File: src/rtl/fp_io_pkg.sv
// Shared definitions for the floating-point adder board I/O front end:
// operand widths, entry-stage encoding and the default debounce interval.
package fp_io_pkg;

  localparam int FP_W             = 32;
  localparam int HALF_W           = 16;
  localparam int DEBOUNCE_DEFAULT = 500000;

  typedef enum logic [1:0] {
    STG_A_LO = 2'd0,
    STG_A_HI = 2'd1,
    STG_B_LO = 2'd2,
    STG_B_HI = 2'd3
  } stage_e;

endpackage

File: src/rtl/key_debounce.sv
// One pushbutton: two-flop synchroniser, stable-interval debounce counter and
// a single-cycle press pulse on the released->pressed transition.
module key_debounce #(
  parameter int DEBOUNCE_CYCLES = 500000,
  parameter int CNT_W           = $clog2(DEBOUNCE_CYCLES + 1)
) (
  input  logic clk,
  input  logic rst_n,
  input  logic key_n,
  output logic press_pulse
);

  logic             key_sync_p0;
  logic             key_sync_p1;
  logic             db_pressed;
  logic [CNT_W-1:0] cnt;
  logic             raw_pressed;

  // Stage p0/p1: raw key synchronisation; reset to the released (high) level
  always_ff @(posedge clk or negedge rst_n) begin
    if (!rst_n) begin
      key_sync_p0 <= 1'b1;
      key_sync_p1 <= 1'b1;
    end else begin
      key_sync_p0 <= key_n;
      key_sync_p1 <= key_sync_p0;
    end
  end

  assign raw_pressed = ~key_sync_p1;

  // Debounce: the level must disagree for DEBOUNCE_CYCLES consecutive cycles to flip
  always_ff @(posedge clk or negedge rst_n) begin
    if (!rst_n) begin
      db_pressed  <= 1'b0;
      cnt         <= '0;
      press_pulse <= 1'b0;
    end else begin
      press_pulse <= 1'b0;
      if (raw_pressed == db_pressed) begin
        cnt <= '0;
      end else if (cnt == CNT_W'(DEBOUNCE_CYCLES - 1)) begin
        db_pressed  <= raw_pressed;
        cnt         <= '0;
        press_pulse <= raw_pressed;
      end else begin
        cnt <= cnt + 1'b1;
      end
    end
  end

endmodule

File: src/rtl/fp_operand_loader.sv
// Operand entry front end: debounced enter/cancel keys walk four half-word
// entries and commit A and B together so the adder never sees a partial operand.
module fp_operand_loader
  import fp_io_pkg::*;
#(
  parameter int DEBOUNCE_CYCLES = DEBOUNCE_DEFAULT
) (
  input  logic        clk,
  input  logic        rst_n,
  input  logic [15:0] SW,
  input  logic [1:0]  KEY,
  output logic [31:0] a,
  output logic [31:0] b,
  output logic        operands_valid,
  output logic [1:0]  stage,
  output logic [15:0] display_word
);

  localparam int CNT_W = $clog2(DEBOUNCE_CYCLES + 1);

  logic              enter_pulse;
  logic              cancel_pulse;
  stage_e            stage_q;
  logic [FP_W-1:0]   a_sh;
  logic [HALF_W-1:0] b_sh;

  key_debounce #(
    .DEBOUNCE_CYCLES(DEBOUNCE_CYCLES),
    .CNT_W          (CNT_W)
  ) u_db_enter (
    .clk        (clk),
    .rst_n      (rst_n),
    .key_n      (KEY[0]),
    .press_pulse(enter_pulse)
  );

  key_debounce #(
    .DEBOUNCE_CYCLES(DEBOUNCE_CYCLES),
    .CNT_W          (CNT_W)
  ) u_db_cancel (
    .clk        (clk),
    .rst_n      (rst_n),
    .key_n      (KEY[1]),
    .press_pulse(cancel_pulse)
  );

  // Entry FSM: cancel takes priority over a coincident enter
  always_ff @(posedge clk or negedge rst_n) begin
    if (!rst_n) begin
      stage_q        <= STG_A_LO;
      a_sh           <= '0;
      b_sh           <= '0;
      a              <= '0;
      b              <= '0;
      operands_valid <= 1'b0;
      display_word   <= '0;
    end else begin
      operands_valid <= 1'b0;
      display_word   <= SW;
      if (cancel_pulse) begin
        stage_q <= STG_A_LO;
        a_sh    <= '0;
        b_sh    <= '0;
      end else if (enter_pulse) begin
        case (stage_q)
          STG_A_LO: begin
            a_sh[HALF_W-1:0] <= SW;
            stage_q          <= STG_A_HI;
          end
          STG_A_HI: begin
            a_sh[FP_W-1:HALF_W] <= SW;
            stage_q             <= STG_B_LO;
          end
          STG_B_LO: begin
            b_sh    <= SW;
            stage_q <= STG_B_HI;
          end
          default: begin
            a              <= a_sh;
            b              <= {SW, b_sh};
            operands_valid <= 1'b1;
            stage_q        <= STG_A_LO;
          end
        endcase
      end
    end
  end

  assign stage = stage_q;

endmodule

File: config.mk
export PLATFORM = asap7
export DESIGN_NAME = fp_operand_loader
export DESIGN_NICKNAME = d
export VERILOG_FILES = /design/src/rtl/fp_io_pkg.sv /design/src/rtl/key_debounce.sv /design/src/rtl/fp_operand_loader.sv
export SDC_FILE = /design/constraint.sdc
export NUM_CORES = 1
export LEC_CHECK = 0
export ABC_AREA = 1
export BUFFER_PORTS_ARGS = -buffer_cell BUFx2_ASAP7_75t_R
export CORE_ASPECT_RATIO = 1.5
export CORE_MARGIN = 3
export CORE_UTILIZATION = 62
export CORNER = BC
export CTS_CLUSTER_DIAMETER = 50
export DETAILED_ROUTE_END_ITERATION = 10
export PLACE_DENSITY = 0.84
export SETUP_SLACK_MARGIN = 40.0
export SYNTH_ARGS = -nofsm -noshare
export SYNTH_HDL_FRONTEND = slang
export SYNTH_HIERARCHICAL = 1
export SYNTH_MINIMUM_KEEP_SIZE = 0
export SYNTH_SLANG_ARGS = --single-unit
File: constraint.sdc
# times in ps, capacitances in fF
create_clock -name clk -period 460 [get_ports clk]
set_input_delay 69 -clock clk [delete_from_list [all_inputs] [get_ports clk]]
set_output_delay 69 -clock clk [all_outputs]
set_load 10 [all_outputs]
File: asap7_excerpts/config.mk
# From asap7/config.mk (excerpt)
# A value set with ?= is a default, which the design's own settings replace.
export DONT_USE_CELLS          = *x1p*_ASAP7* *xp*_ASAP7*
export DONT_USE_CELLS          += SDF* ICG*
export IO_PLACER_H             ?= M4
export IO_PLACER_V             ?= M5
export MIN_ROUTING_LAYER       ?= M2
export MIN_CLK_ROUTING_LAYER   ?= M4
export MAX_ROUTING_LAYER       ?= M7
File: asap7_excerpts/tech.lef
# From asap7/lef/asap7_tech_1x_201209.lef (excerpt)
LAYER M2
  TYPE ROUTING ;
  DIRECTION HORIZONTAL ;
  WIDTH 0.018 ;
  PITCH 0.045 0.036 ;
END M2
LAYER M3
  TYPE ROUTING ;
  DIRECTION VERTICAL ;
  PITCH 0.036 ;
  WIDTH 0.018 ;
END M3
LAYER M4
  TYPE ROUTING ;
  DIRECTION HORIZONTAL ;
  PITCH 0.048 ;
  WIDTH 0.024 ;
END M4
LAYER M5
  TYPE ROUTING ;
  DIRECTION VERTICAL ;
  PITCH 0.048 ;
  WIDTH 0.024 ;
END M5
LAYER M6
  TYPE ROUTING ;
  DIRECTION HORIZONTAL ;
  PITCH 0.064 ;
  WIDTH 0.032 ;
END M6
LAYER M7
  TYPE ROUTING ;
  DIRECTION VERTICAL ;
  PITCH 0.064 ;
  WIDTH 0.032 ;
  TYPE ROUTING ;
  DIRECTION VERTICAL ;
END M7
# From asap7/lef/asap7sc7p5t_28_R_1x_220121a.lef (excerpt)
SITE asap7sc7p5t
  CLASS CORE ;
  SIZE 0.054 BY 0.270 ;
END asap7sc7p5t
File: asap7_excerpts/setRC.tcl
# From asap7/setRC.tcl (excerpt)
# Resistance in kohm and capacitance in fF, per um of wire. Final timing uses extracted values instead.
set_layer_rc -layer M2 -resistance 4.62311E-02 -capacitance 1.84542E-01
set_layer_rc -layer M3 -resistance 3.63251E-02 -capacitance 1.53955E-01
set_layer_rc -layer M4 -resistance 2.03083E-02 -capacitance 1.89434E-01
set_layer_rc -layer M5 -resistance 1.93005E-02 -capacitance 1.71593E-01
set_layer_rc -layer M6 -resistance 1.18619E-02 -capacitance 1.76146E-01
set_layer_rc -layer M7 -resistance 1.25311E-02 -capacitance 1.47030E-01
set_wire_rc -signal -resistance 3.23151E-02 -capacitance 1.73323E-01
set_wire_rc -clock -resistance 5.13971E-02 -capacitance 1.44549E-01
File: asap7_excerpts/cells.lib
/* Excerpt of the cell library that the flow read, with its values unchanged. Cells: for some kinds
   of gate, the type with the most total area after synthesis (run 1). Some cells of the worst setup
   path after layout (run 1) are included. Some of that path's arcs have their delay table, in full.
   Units and nominal conditions, the same in each file, are given once. Other cells, attributes and
   tables are omitted. */
/* asap7/lib/NLDM/asap7sc7p5t_INVBUF_RVT_FF_nldm_220122.lib.gz */
library (asap7sc7p5t_INVBUF_RVT_FF_nldm_211120) {
  delay_model : table_lookup;
  capacitive_load_unit (1,ff);
  leakage_power_unit : "1pW";
  time_unit : "1ps";
  voltage_unit : "1V";
  nom_temperature : 0;
  nom_voltage : 0.77;
  operating_conditions (PVT_0P77V_0C) {
    process : 1;
    temperature : 0;
    voltage : 0.77;
  }
  lu_table_template (delay_template_7x7_x1) {
    variable_1 : input_net_transition;
    variable_2 : total_output_net_capacitance;
  }
  cell (INVx1_ASAP7_75t_R) {
    area : 0.04374;
    pin (Y) {
      direction : output;
      function : "!A";
      max_capacitance : 46.08;
      timing () {
        related_pin : "A";
        timing_sense : negative_unate;
        timing_type : combinational;
        cell_fall (delay_template_7x7_x1) {
          index_1 ("5, 10, 20, 40, 80, 160, 320");
          index_2 ("0.72, 1.44, 2.88, 5.76, 11.52, 23.04, 46.08");
          values ( \
            "4.69356, 6.37879, 9.72935, 16.3992, 29.7051, 56.2699, 109.458", \
            "5.91043, 7.93671, 11.3697, 17.9746, 31.2557, 57.8164, 110.967", \
            "7.4414, 10.1602, 14.3589, 21.2492, 34.4354, 61.0358, 114.182", \
            "9.35102, 13.0167, 18.6943, 27.2499, 40.9069, 67.4718, 120.526", \
            "11.6061, 16.525, 24.021, 35.6269, 53.035, 80.1167, 133.667", \
            "14.0438, 20.6049, 30.6629, 45.8437, 69.4384, 104.651, 159.314", \
            "15.9662, 24.7547, 38.2493, 58.9832, 90.5531, 137.12, 207.424" \
          );
        }
      }
    }
    pin (A) {
      direction : input;
      capacitance : 0.683716;
    }
  }
}
/* asap7/lib/NLDM/asap7sc7p5t_OA_RVT_FF_nldm_211120.lib.gz */
library (asap7sc7p5t_OA_RVT_FF_nldm_211120) {
  cell (OAI21x1_ASAP7_75t_R) {
    area : 0.11664;
    leakage_power () {
      value : 91.5746;
    }
    pin (Y) {
      direction : output;
      function : "(!A1 * !A2) + (!B)";
      max_capacitance : 46.08;
    }
    pin (A1) {
      direction : input;
      capacitance : 1.23921;
    }
    pin (A2) {
      direction : input;
      capacitance : 1.07892;
    }
    pin (B) {
      direction : input;
      capacitance : 1.37889;
    }
  }
}
/* asap7/lib/NLDM/asap7sc7p5t_SIMPLE_RVT_FF_nldm_211120.lib.gz */
library (asap7sc7p5t_SIMPLE_RVT_FF_nldm_250407) {
  cell (NAND3x1_ASAP7_75t_R) {
    area : 0.16038;
    cell_leakage_power : 109.163;
    leakage_power () {
      value : 109.163;
    }
    pin (Y) {
      direction : output;
      function : "(!A) + (!B) + (!C)";
      max_capacitance : 46.08;
    }
    pin (A) {
      direction : input;
      capacitance : 1.42068;
    }
    pin (B) {
      direction : input;
      capacitance : 1.38196;
    }
    pin (C) {
      direction : input;
      capacitance : 1.33341;
    }
  }
}
/* asap7/lib/NLDM/asap7sc7p5t_SEQ_RVT_FF_nldm_220123.lib */
library (asap7sc7p5t_SEQ_RVT_FF_nldm_220123) {
  lu_table_template (delay_template_7x7) {
    variable_1 : input_net_transition;
    variable_2 : total_output_net_capacitance;
  }
  cell (DFFASRHQNx1_ASAP7_75t_R) {
    area : 0.37908;
    leakage_power () {
      value : 190.671;
    }
    pin (QN) {
      direction : output;
      function : "IQN";
      max_capacitance : 46.08;
      timing () {
        related_pin : "CLK";
        timing_sense : non_unate;
        timing_type : rising_edge;
        cell_rise (delay_template_7x7) {
          index_1 ("5, 10, 20, 40, 80, 160, 320");
          index_2 ("0.72, 1.44, 2.88, 5.76, 11.52, 23.04, 46.08");
          values ( \
            "36.9439, 40.4758, 46.3054, 55.9834, 72.4464, 103.23, 163.707", \
            "38.459, 42.001, 47.8334, 57.5094, 74.0094, 104.727, 165.441", \
            "41.1668, 44.7092, 50.5411, 60.2201, 76.7139, 107.432, 168.159", \
            "45.1073, 48.6359, 54.4694, 64.1477, 80.6348, 111.372, 172.001", \
            "50.24, 53.786, 59.6159, 69.2883, 85.7843, 116.456, 177.253", \
            "56.9003, 60.432, 66.263, 75.9417, 92.3965, 123.158, 183.723", \
            "64.9872, 68.507, 74.3301, 83.9773, 100.474, 131.281, 191.669" \
          );
        }
      }
    }
    pin (CLK) {
      direction : input;
      capacitance : 0.503152;
    }
    pin (D) {
      direction : input;
      capacitance : 0.623429;
    }
    pin (RESETN) {
      direction : input;
      capacitance : 0.802909;
    }
    pin (SETN) {
      direction : input;
      capacitance : 1.16446;
    }
    ff (IQN,IQNN) {
      clear : "!SETN";
      clocked_on : "CLK";
      next_state : "!D";
      preset : "!RESETN";
    }
  }
}
## Use of the excerpt's cells after synthesis (run 1)

Cells by type:

| cell | number | area (µm²) |
|---|---|---|
| DFFASRHQNx1 | 177 | 67.097 |
| NAND3x1 | 110 | 17.642 |
| OAI21x1 | 121 | 14.113 |
| INVx1 | 180 | 7.873 |
| types not in the excerpt (22) | 380 | 37.500 |
| all cells | 968 | 144.225 |

## Slew, load and delay along the final worst setup path (run 1)

Extracted parasitics: loads include the wires, and delays are computed at the effective capacitance, not at the whole load.

- Path kind: reg-to-reg
- Clock arrival at the launching flip-flop: 63.5 ps

Arcs:

| cell | timing arc | edge in and out | wire delay to the input (ps) | input slew (ps) | fanout | output load (fF) | cell delay (ps) | output arrival (ps) |
|---|---|---|---|---|---|---|---|---|
| DFFASRHQNx1 | CLK->QN | rise->rise | 0.0 | 12.9 | 1 | 0.75 | 39.4 | 102.9 |
| INVx1 | A->Y | rise->fall | 0.1 | 13.3 | 1 | 0.99 | 7.2 | 110.1 |
| BUFx3 | A->Y | fall->fall | 0.1 | 8.5 | 21 | 26.30 | 31.6 | 141.9 |
| NOR2x2 | A->Y | fall->rise | 2.8 | 51.6 | 1 | 0.81 | 11.0 | 155.6 |
| BUFx3 | A->Y | rise->rise | 0.1 | 12.1 | 34 | 47.01 | 49.8 | 205.5 |
| INVx2 | A->Y | rise->fall | 8.8 | 108.8 | 32 | 47.72 | 87.1 | 301.4 |
| NAND3x1 | B->Y | fall->rise | 9.1 | 144.7 | 1 | 1.50 | 39.0 | 349.5 |
| NAND2x1 | B->Y | rise->fall | 0.2 | 38.9 | 1 | 1.02 | 10.2 | 359.9 |

- Arrival time: 360.0 ps
- Data required time: 516.1 ps
- Slack: 156.1 ps

==> results by group, run 1 <==
Power and ir drop
  • Pwr Total: about 950 uW
  • Pwr Density: about 5800 nW/um^2
  • Leakage Power: between 80 and 90 nW
  • Max VDD drop: ~0.0028 V

Critical path
  • Delay-heaviest family, CP: buffers and inverters
  • Most frequent CP cell: BUFx3
  • CP endpoint kind: flip-flop
  • Req. time, crit path: just over 500 ps
  • Critical path class: flip-flop to flip-flop
  • CP max-delay cell: INVx2
  • Worst path cell trace: INVx1, BUFx3, NOR2x2, BUFx3, INVx2, NAND3x1, NAND2x1
  • CP Max Fanout: 34
  • Max incr delay on CP: a little under 90 ps
  • Startpoint Class: flip-flop
  • Data arrival, critical path: between 300 and 400 ps
  • WP buf/inv: 4

Global routing
  • Overflow after GRT: 0
  • GRT Total Usage: 0.0725
  • Largest net degree at the start of global routing: 99
  • First-pass GRT wire length: about 4300 um
  • Via count of the first global-routing pass: about 8100

STA
  • Worst Max-Slew Pin Slew: 273 ps
  • Final Hold Fails: 0
  • Final setup fails: 0
  • RSZ-0062 raised after global routing: false
  • Final period util: 0.661
  • Max Freq: 3290 MHz
  • Setup Skew: 4.04 ps
  • Max Slew Vio Count: 0
  • Max-slew headroom: 0.148
  • Post-route setup TNS: 0 ps
  • Tmin final: between 300 and 400 ps

Floorplan
  • Initial Util: 0.632
  • Core ar.: 228 um^2
  • Die extent in x: approximately 18 um
  • Die Area: 455 um^2
  • Row count: slightly below 70
  • Number of top-level pins: roughly 100
  • Die Y-Extent: ~25 um

Clock network
  • PostCTS Resize Cnt: 0
  • Setup Buffers After CTS: 0
  • Number of buffers created by CTS: 17
  • Clock latency at the later pin of the worst-skew pair: around 64 ps
  • CTS sink cnt: 177
  • Clock root buffer master: BUFx4
  • Clock slew at reported path FFs: approximately 14 ps
  • Clock buffer depth: 2
  • H-tree depth: 4
  • CTS tree: built
  • Hold_buf cts: 0

Placed design
  • Cells after DPL: between 1000 and 1500
  • Final GP Congestion: 0.563
  • PortBufs: between 100 and 150
  • Dpl hpwl: 2020 um

Finish
  • Layout cell share with drive strength beyond 1: 0.158
  • NumNets Final: around 1200
  • Synth-to-Final Area Change: 13.4%
  • FILL cells: between 1000 and 1500
  • ANT cells: 0
  • Final cell count without fillers: 1373
  • Commonest non-fill, non-tap cell in the layout: INVx1
  • Register Area: roughly 67 um^2
  • Multi-input gate area: around 63 um^2
  • Most frequent cells in the layout: INVx1, DFFASRHQNx1, TIEHIx1

Logic synthesis
  • Post-synth cell types: 26
  • Yosys warnings: 34
  • Synth top area share: 0.465
  • Post-Synthesis Mean Instance Area: about 0.15 um^2
  • Synth area leader: DFFASRHQNx1
  • Seq cells post-synth: 177
  • Synth Instances: between 900 and 1000
  • Sequential fraction of the synthesis area: 0.465
  • Ranking of synthesized cells by area: DFFASRHQNx1, NAND3x1, OAI21x1
  • Synthesized area: between 100 and 150 um^2

Detailed routing
  • Routed wl M3: between 1000 and 1500 um
  • DRT Pass-1 Iters: 4
  • DR vias: just under 9000
  • Drt initial violations: 225
  • Post-route DRC violation count: 0
  • DR WL/cell: ~2.0 um
  • Antenna Nets Post-Route: 0
  • Vias per std cell: between 6 and 7
  • Routed length on M2: around 880 um
  • Routed wire length: between 2000 and 3000 um
  • WL M4: about 250 um

Min path
  • HP Class: primary input to flip-flop

Flow run
  • Max Cap Violations: 0

Run status
  • Run status: complete, no violations
-- state kept, by name (all words and copies together), names as in the netlist --
| register | flops |
|---|---|
| a | 32 |
| a_sh | 32 |
| b | 32 |
| u_db_cancel/cnt | 19 |
| u_db_enter/cnt | 19 |
| b_sh | 16 |
| display_word | 16 |
| stage | 2 |
| operands_valid | 1 |
| u_db_cancel/db_pressed | 1 |
| u_db_cancel/key_sync_p0 | 1 |
| u_db_cancel/key_sync_p1 | 1 |
| u_db_cancel/press_pulse | 1 |
| u_db_enter/db_pressed | 1 |
| u_db_enter/key_sync_p0 | 1 |
| u_db_enter/key_sync_p1 | 1 |
| u_db_enter/press_pulse | 1 |
-- cells in the mapped netlist --
master	number
XOR2x2	6
AND2x4	2
BUFx3	12
NOR2x1	57
INVx2	3
NAND2x2	6
DFFASRHQNx1	177
BUFx4f	11
BUFx2	8
INVx4	1
NAND2x1	159
TIEHIx1	3
NOR2x2	17
OR3x1	1
INVx1	180
NAND3x1	110
INVx3	1
AND4x1	2
NOR3x1	8
BUFx6f	21
OR2x2	2
AO21x1	16
AND2x2	10
OAI21x1	121
AND3x1	15
AOI21x1	19
-- where the power goes --
| group | switching [mW] | internal (mW) | leakage (nW) |
|---|---|---|---|
| combinational | 0.0529 | 0.0115 | 58.0 |
| clock | 0.228 | 0.252 | 4.44 |
| sequential | 0.00310 | 0.403 | 20.0 |
| total | 0.284 | 0.666 | 82.5 |
-- routing by layer --
metal	GRT usage	share of wire
M4	0.0254	0.093
M7	0	0
M5	0.0239	0.042
M2	0.145	0.33
M3	0.157	0.54
M6	0	0
-- cell families (layout without fill, tap and decap cells) --
group / count (synthesis) / after routing / synth area share
buf+inv: 237 / 332 / 0.0984
compound gates: 156 / 156 / 0.123
flops: 177 / 177 / 0.465
xor+xnor: 6 / 6 / 0.00667
other cells: 3 / 177 / 0.000910
simple gates: 389 / 389 / 0.306
-- area by class of cell --
cell class | instances | area share
clock buffer | 21 | 0.0243
timing repair buffer | 115 | 0.0535
inverter | 185 | 0.0502
tie | 177 | 0.0473
tap | 136 | 0.0243
sequential | 177 | 0.410
clock inverter | 11 | 0.00597
multi-input combinational | 551 | 0.384
-- through the flow --
step           instance area (um^2)  setup slack, ps  utilization  hold WS (ps)
2_1_floorplan                   152              285            -          30.8
5_1_grt                         164              148        0.717         0.963
3_5_place_dp                    158              171        0.695          31.5
3_3_place_gp                    158              175        0.695          31.1
4_1_cts                         163              165        0.716         0.409
6_report                        164              156        0.717          6.19
-- path summary, 6_finish.rpt --
check / from / cells past startpoint / slack [ps] / end
min: SW[11] / 1 / 6 / display_word[11]
min in group asynchronous: rst_n / 1 / 23 / a[25]
max: u_db_cancel/press_pulse / 7 / 156 / b_sh[6]
max in group asynchronous: rst_n / 2 / 286 / b_sh[9]
min reg2reg: u_db_cancel/key_sync_p0 / 1 / 28 / u_db_cancel/key_sync_p1
max reg2reg: u_db_cancel/press_pulse / 7 / 156 / b_sh[6]
No activity file was read; power rests on OpenSTA's default activity.
==> run 2, diff against run 1 <==
Settings changed: ABC_AREA 1 to 0, CORE_UTILIZATION 62 to 59, PLACE_DENSITY 0.84 to 0.81.
Clock period 460 ps to 320 ps, I/O delays scaled along.
==> run 2 against run 1 <==
Net effect:
- clock power rose by 49%
- via count grew 1.8%
- global-route usage increased by 0.25 points
- largest power group unchanged
==> results by group, run 2 <==
Min path
  • HP Class: primary input to async pin (was primary input to flip-flop)

Logic synthesis
  • Ranking of synthesized cells by area: DFFASRHQNx1, OR5x1, INVx1 (was DFFASRHQNx1, NAND3x1, OAI21x1)
  • Synth top area share: 0.529 (was 0.465)
  • Ys async rst share: 1.00 (unchanged)
  • Count leader, synth: INVx1 (unchanged)
  • Post-Synthesis Mean Instance Area: 0.148 um^2 (was 0.149 um^2)
  • Seq cells post-synth: 177 (unchanged)
  • Sequential fraction of the synthesis area: 0.529 (was 0.465)
  • Commonest cells post-synth: INVx1, DFFASRHQNx1, OA21x2 (was INVx1, DFFASRHQNx1, NAND2x1)
  • Yosys warnings: 34 (unchanged)
  • Synth Instances: 859 (was 968)
  • Synth Flop Type: DFFASRHQNx1 (unchanged)
  • Synthesized area: 127 um^2 (was 144 um^2)
  • Post-synth cell types: 39 (was 26)
  • Synth area leader: DFFASRHQNx1 (unchanged)

Detailed routing
  • Antenna Nets Post-Route: 0 (unchanged)
  • DR vias: 8829 (was 8671)
  • Vias per std cell: 6.91 (was 6.32)
  • DR WL/cell: 2.12 um (was 1.95 um)
  • Routed length on M2: 818 um (was 875 um)
  • DRT Pass-1 Iters: 4 (unchanged)
  • Drt initial violations: 285 (was 225)
  • Routed wl M3: 1550 um (was 1440 um)
  • WL M4: 240 um (was 250 um)
  • Routed wire length: 2700 um (was 2680 um)
  • Post-route DRC violation count: 0 (unchanged)

STA
  • RSZ-0062 raised after global routing: false (unchanged)
  • Post-route setup TNS: 0 ps (unchanged)
  • Max Slew Vio Count: 0 (unchanged)
  • Final setup fails: 0 (unchanged)
  • Worst Max-Slew Pin Slew: 214 ps (was 273 ps)
  • Setup Skew: 4.29 ps (was 4.04 ps)
  • Final period util: 0.724
  • Max-slew headroom: 0.332 (was 0.148)
  • Final Hold Fails: 0 (unchanged)
  • Tmin final: ~230 ps
  • Max Freq: roughly 4300 MHz

Finish
  • Commonest non-fill, non-tap cell in the layout: INVx1 (unchanged)
  • Synth-to-Final Area Change: 17.1% (was 13.4%)
  • NumNets Final: 1155 (was 1244)
  • ANT cells: 0 (unchanged)
  • Most frequent cells in the layout: INVx1, DFFASRHQNx1, TIEHIx1 (unchanged)
  • Final Cell Area: 149 um^2 (was 164 um^2)
  • Regs by FF count: a: 32 flops, a_sh: 32 flops, b: 32 flops (unchanged)
  • Layout cell share with drive strength beyond 1: 0.281 (was 0.158)

Clock network
  • Number of buffers created by CTS: 17 (unchanged)
  • CTS sink cnt: 177 (unchanged)
  • Clock buffer depth: 2 (unchanged)
  • Clock latency at the later pin of the worst-skew pair: 64 ps (about the same)
  • Clock slew at reported path FFs: 13 ps (was 14 ps)
  • H-tree depth: 4 (unchanged)
  • Clock root buffer master: BUFx4 (unchanged)
  • CTS tree: built (unchanged)

Global routing
  • Grt peak-use layer: M3 (unchanged)
  • First-pass GRT wire length: 4210 um (was 4300 um)
  • M2 usage: 0.143 (was 0.145)
  • Grt M3 use: 0.174 (was 0.157)
  • Via count of the first global-routing pass: 8061 (was 8106)
  • GRT Total Usage: 0.0750 (was 0.0725)
  • GR Util M4: 0.0195 (was 0.0254)
  • Largest net degree at the start of global routing: 143 (was 99)
  • Overflow after GRT: 0 (unchanged)

Placed design
  • Dpl hpwl: 1960 um (was 2020 um)
  • PortBufs: 102 (unchanged)
  • Post-Place Cell Area: 141 um^2 (was 158 um^2)
  • Final GP Congestion: 0.568 (was 0.563)

Critical path
  • Data arrival, critical path: 184 ps (was 360 ps)
  • Crit path from: stage[0] (was u_db_cancel/press_pulse)
  • CP endpoint kind: output pin (was flip-flop)
  • Critical path class: flip-flop to output pin (was flip-flop to flip-flop)
  • CP max-delay cell: DFFASRHQNx1 (was INVx2)
  • FF-to-FF Start: u_db_enter/cnt[0] (was u_db_cancel/press_pulse)
  • CP Max Fanout: 19 (was 34)
  • Worst path cell trace: INVx2, BUFx2 (was INVx1, BUFx3, NOR2x2, BUFx3, INVx2, NAND3x1, NAND2x1)
  • Startpoint Class: flip-flop (unchanged)
  • Max incr delay on CP: 54 ps (was 87 ps)
  • Req. time, crit path: 272 ps (was 516 ps)

Power and ir drop
  • Leakage Power: 74.9 nW (was 82.5 nW)
  • Max VDD drop: 0.00377 V (was 0.00276 V)
  • Pwr Density: 9040 nW/um^2 (was 5810 nW/um^2)

Floorplan
  • Core ar.: 209 um^2 (was 228 um^2)
  • Die Area: 431 um^2 (was 455 um^2)
  • Die Y-Extent: 24.0 um (was 24.7 um)
  • Die extent in x: 18.0 um (was 18.5 um)
  • Number of top-level pins: 103 (unchanged)
  • Row count: 65 (was 68)
  • Initial Util: 0.606 (was 0.632)

Run status
  • Run status: complete, no violations (unchanged)

Flow run
  • Max Cap Violations: 0 (unchanged)
-- run 2: changes by cell type after synthesis, moves of 43 or more --
cell,delta
BUFx2,+43
OA21x2,+71
OAI21x1,-98
OR5x1,+70
NAND2x1,-132
NAND3x1,-110
-- run 2: kinds of logic (layout without fill, tap and decap cells) --
family          after synthesis  count (layout)  share of synthesized area
simple gates                290             290                      0.234
buf+inv                     251             365                      0.114
flops                       177             177                      0.529
compound gates              130             130                      0.111
xor+xnor                      8               8                     0.0101
other cells                   3             177                    0.00103
-- run 2: report_power, final --
group | switching (mW) | internal (mW) | leakage (nW)
logic | 0.0686 | 0.0240 | 51.2
clock network | 0.305 | 0.412 | 4.75
registers | 0.00514 | 0.528 | 18.9
-- run 2: path summary, 6_finish.rpt --
kind | endpoint | slack (ps) | cells past startpoint
worst max-delay path | stage[0] | 88 | 2
min in group clk | u_db_cancel/key_sync_p0 | 6 | 3
worst max register to register | u_db_enter/cnt[18] | 88 | 4
max in group asynchronous | a_sh[12] | 225 | 3
worst min-delay path | b[5] | 1 | 2
worst min register to register | u_db_cancel/key_sync_p1 | 32 | 1
-- run 2: worst max-delay path, delay by kind of cell (launching register included) --
kind                   cells  cell delay, ps
buffers and inverters      2              63
flip-flops                 1              54
-- run 2: final cells by class --
class / count / area, um^2
tap: 130 / 3.79
multi-input combinational: 428 / 45.1
sequential: 177 / 67.1
clock inverter: 7 / 0.554
timing repair buffer: 150 / 11.5
clock buffer: 24 / 4.62
inverter: 184 / 8.15
fill: 1091 / 60.9
tie: 177 / 7.74
-- run 2: what timing repair did --
action	in CTS	in global routing
hold endpoints to repair	29	4
hold buffers	33	4
gates resized for setup	0	0
setup buffers	0	0
-- run 2: per-stage QoR --
step           total power [mW]  hold slack [ps]  worst slack, ps  std cells  utilization
4_1_cts                    1.35            0.213             86.5       1273        0.708
6_report                   1.34            0.967             88.2       1277        0.709
3_5_place_dp              0.628             31.6             92.3       1209        0.672
3_3_place_gp              0.627             31.0             94.8       1209        0.672
5_1_grt                    1.38             2.30             80.6       1277        0.709
2_1_floorplan             0.592             22.2              112       1033            -
-- run 2: per-layer routing --
layer | vias up | share of wire
M3 | 533 | 0.57
M6 | 0 | 0
M5 | 0 | 0.034
M4 | 86 | 0.089
M1 | 3301 | -
M7 | - | 0
M2 | 4909 | 0.30
==> run 3, diff against run 2 <==
Settings changed: ABC_AREA 0 to 1, CORE_UTILIZATION 59 to 60, PLACE_DENSITY 0.81 to 0.82.
Clock period 320 ps to 230 ps, I/O delays scaled along.
==> run 3 against run 2 <==
Net effect:
- register-to-register slack got worse by 48 ps
- clock power rose by 36%
- flip-flop and latch count did not move
- worst hold slack improved by 2.7 ps
- non-clock buffer count rose by 54
- design area rose by 16%
- first-iteration DRC count fell by 44%
- power rose by 45%
- global-route usage fell by 0.14 points
- cell count rose by 15%
- via count rose by 3.0%
- combinational power rose by 71%
==> results by group, run 3 (synthesis results as in run 1) <==
STA
  • Final setup fails: 0 (unchanged)
  • Tmin final: approximately 190 ps
  • Worst Hold Margin: 3.62 ps (was 0.967 ps)
  • Max Slew Vio Count: 0 (unchanged)
  • Max Freq: between 5000 and 6000 MHz
  • Worst Max-Slew Pin Slew: 131 ps (was 214 ps)
  • Final Hold Fails: 0 (unchanged)
  • RSZ-0062 raised after global routing: false (unchanged)
  • Final period util: 0.826
  • Post-route setup TNS: 0 ps (unchanged)
  • Max-slew headroom: 0.592 (was 0.332)
  • Setup Skew: 4.39 ps (was 4.29 ps)

Detailed routing
  • Drt initial violations: 161 (was 285)
  • DR WL/cell: 1.92 um (was 2.12 um)
  • Vias per std cell: 6.21 (was 6.91)
  • Post-route DRC violation count: 0 (unchanged)
  • Antenna Nets Post-Route: 0 (unchanged)
  • DR vias: 9091 (was 8829)
  • Routed wire length: 2810 um (was 2700 um)
  • WL M4: 249 um (was 240 um)
  • Routed length on M2: 950 um (was 818 um)
  • Routed wl M3: 1520 um (was 1550 um)
  • DRT Pass-1 Iters: 4 (unchanged)

Placed design
  • Final GP Congestion: 0.566 (was 0.568)
  • Dpl hpwl: 2080 um (was 1960 um)
  • Cells after DPL: 1356 (was 1209)
  • PortBufs: 102 (unchanged)

Critical path
  • CP endpoint kind: flip-flop (was output pin)
  • Critical path class: flip-flop to flip-flop (was flip-flop to output pin)
  • CP max-delay cell: DFFASRHQNx1 (unchanged)
  • Max incr delay on CP: 43 ps (was 54 ps)
  • Data arrival, critical path: 239 ps (was 184 ps)
  • Most frequent CP cell: OAI21x1
  • Req. time, crit path: 279 ps (was 272 ps)
  • CP Max Fanout: 38 (was 19)
  • Flop-to-flop setup slack: 40 ps (was 88 ps)
  • Worst path cell trace: INVx2, INVx1, OAI21x1, BUFx10, OAI21x1, NAND2x1 (was INVx2, BUFx2)
  • Startpoint Class: flip-flop (unchanged)

Floorplan
  • Die extent in x: 18.7 um (was 18.0 um)
  • Row count: 69 (was 65)
  • Die Area: 466 um^2 (was 431 um^2)
  • Number of top-level pins: 103 (unchanged)
  • Initial Util: 0.615 (was 0.606)
  • Die Y-Extent: 25.0 um (was 24.0 um)
  • Core ar.: 234 um^2 (was 209 um^2)

Power and ir drop
  • Pwr Total: 1.95 mW (was 1.34 mW)
  • Pwr Density: 11300 nW/um^2 (was 9040 nW/um^2)
  • Max VDD drop: 0.00547 V (was 0.00377 V)
  • Leakage Power: 91.8 nW (was 74.9 nW)

Clock network
  • Clock root buffer master: BUFx4 (unchanged)
  • CTS sink cnt: 177 (unchanged)
  • Clock latency at the later pin of the worst-skew pair: 65 ps (was 64 ps)
  • Clock slew at reported path FFs: 15 ps (was 13 ps)
  • H-tree depth: 4 (unchanged)
  • Clock buffer depth: 2 (unchanged)
  • Number of buffers created by CTS: 17 (unchanged)
  • CTS tree: built (unchanged)

Run status
  • Run status: complete, no violations (unchanged)

Global routing
  • GRT Total Usage: 0.0736 (was 0.0750)
  • First-pass GRT wire length: 4400 um (was 4210 um)
  • Largest net degree at the start of global routing: 50 (was 143)
  • Overflow after GRT: 0 (unchanged)
  • Via count of the first global-routing pass: 8414 (was 8061)

Finish
  • Layout cell share with drive strength beyond 1: 0.216 (was 0.281)
  • Final cell count without fillers: 1464 (was 1277)
  • Post-layout util: 0.735 (was 0.709)
  • Most frequent cells in the layout: INVx1, DFFASRHQNx1, TIEHIx1 (unchanged)
  • NumNets Final: 1333 (was 1155)
  • Regs by FF count: a: 32 flops, a_sh: 32 flops, b: 32 flops (unchanged)
  • Commonest non-fill, non-tap cell in the layout: INVx1 (unchanged)
  • ANT cells: 0 (unchanged)
  • Synth-to-Final Area Change: 19.5% (was 17.1%)

Min path
  • HP Class: primary input to flip-flop (was primary input to async pin)

Flow run
  • Max Cap Violations: 0 (unchanged)
==> run 3: changes by cell type in the layout (fill, tap and decap cells not counted), sizes merged, moves of 44 or more <==
cell	delta
BUF	+49
NAND2	+137
NAND3	+110
NOR2	+50
OA21	-71
OAI21	+98
OR4	-44
OR5	-70
==> run 3: timing repair <==
| item | 4_1_cts | 5_1_grt |
|---|---|---|
| gates resized for setup | 7 | 11 |
| setup endpoints to repair | 83 | 43 |
| hold buffers | 58 | 0 |
| setup buffers | 5 | 13 |
| pin swaps | 0 | 2 |
| hold endpoints to repair | 57 | 0 |
==> run 3: critical path: cells and delay by family (launching register included) <==
family | cells | cell delay (ps)
buf+inv | 3 | 67
flops | 1 | 43
compound gates | 2 | 31
simple gates | 1 | 12
==> run 3: path summary, 6_finish.rpt <==
kind	end	from	cells past startpoint
max in group asynchronous	display_word[13]	rst_n	5
max reg2reg	b[12]	u_db_cancel/press_pulse	6
max	b[12]	u_db_cancel/press_pulse	6
min	u_db_cancel/key_sync_p0	KEY[1]	4
min reg2reg	u_db_enter/key_sync_p1	u_db_enter/key_sync_p0	1
min in group asynchronous	u_db_enter/key_sync_p1	rst_n	4
==> run 3: per-layer routing <==
metal	vias up	track usage
M7	-	0
M6	0	0
M5	2	0.0218
M4	82	0.0220
M3	437	0.163
M2	5088	0.149
M1	3482	-
==> run 3: stage by stage <==
| step | instance area (um^2) | worst slack, ps |
|---|---|---|
| final | 172 | 40.0 |
| after global routing | 172 | 39.5 |
| after CTS | 171 | 33.4 |
| after detailed placement | 161 | 26.1 |
| after global placement | 161 | 30.1 |
| after floorplan | 152 | 54.9 |
==> run 3: final cells by class <==
class / count / area, um^2
Timing Repair Buffer: 204 / 17.0
Clock buffer: 19 / 3.83
Fill cell: 1167 / 62.0
Inverter: 185 / 8.25
Tie cell: 177 / 7.74
Clock inverter: 13 / 1.59
Multi-Input combinational cell: 551 / 62.8
Tap cell: 138 / 4.02
Sequential cell: 177 / 67.1
==> run 3: power breakdown <==
part | switching (mW) | internal (mW)
Clock | 0.471 | 0.506
Sequential | 0.00614 | 0.805
Combinational | 0.115 | 0.0439
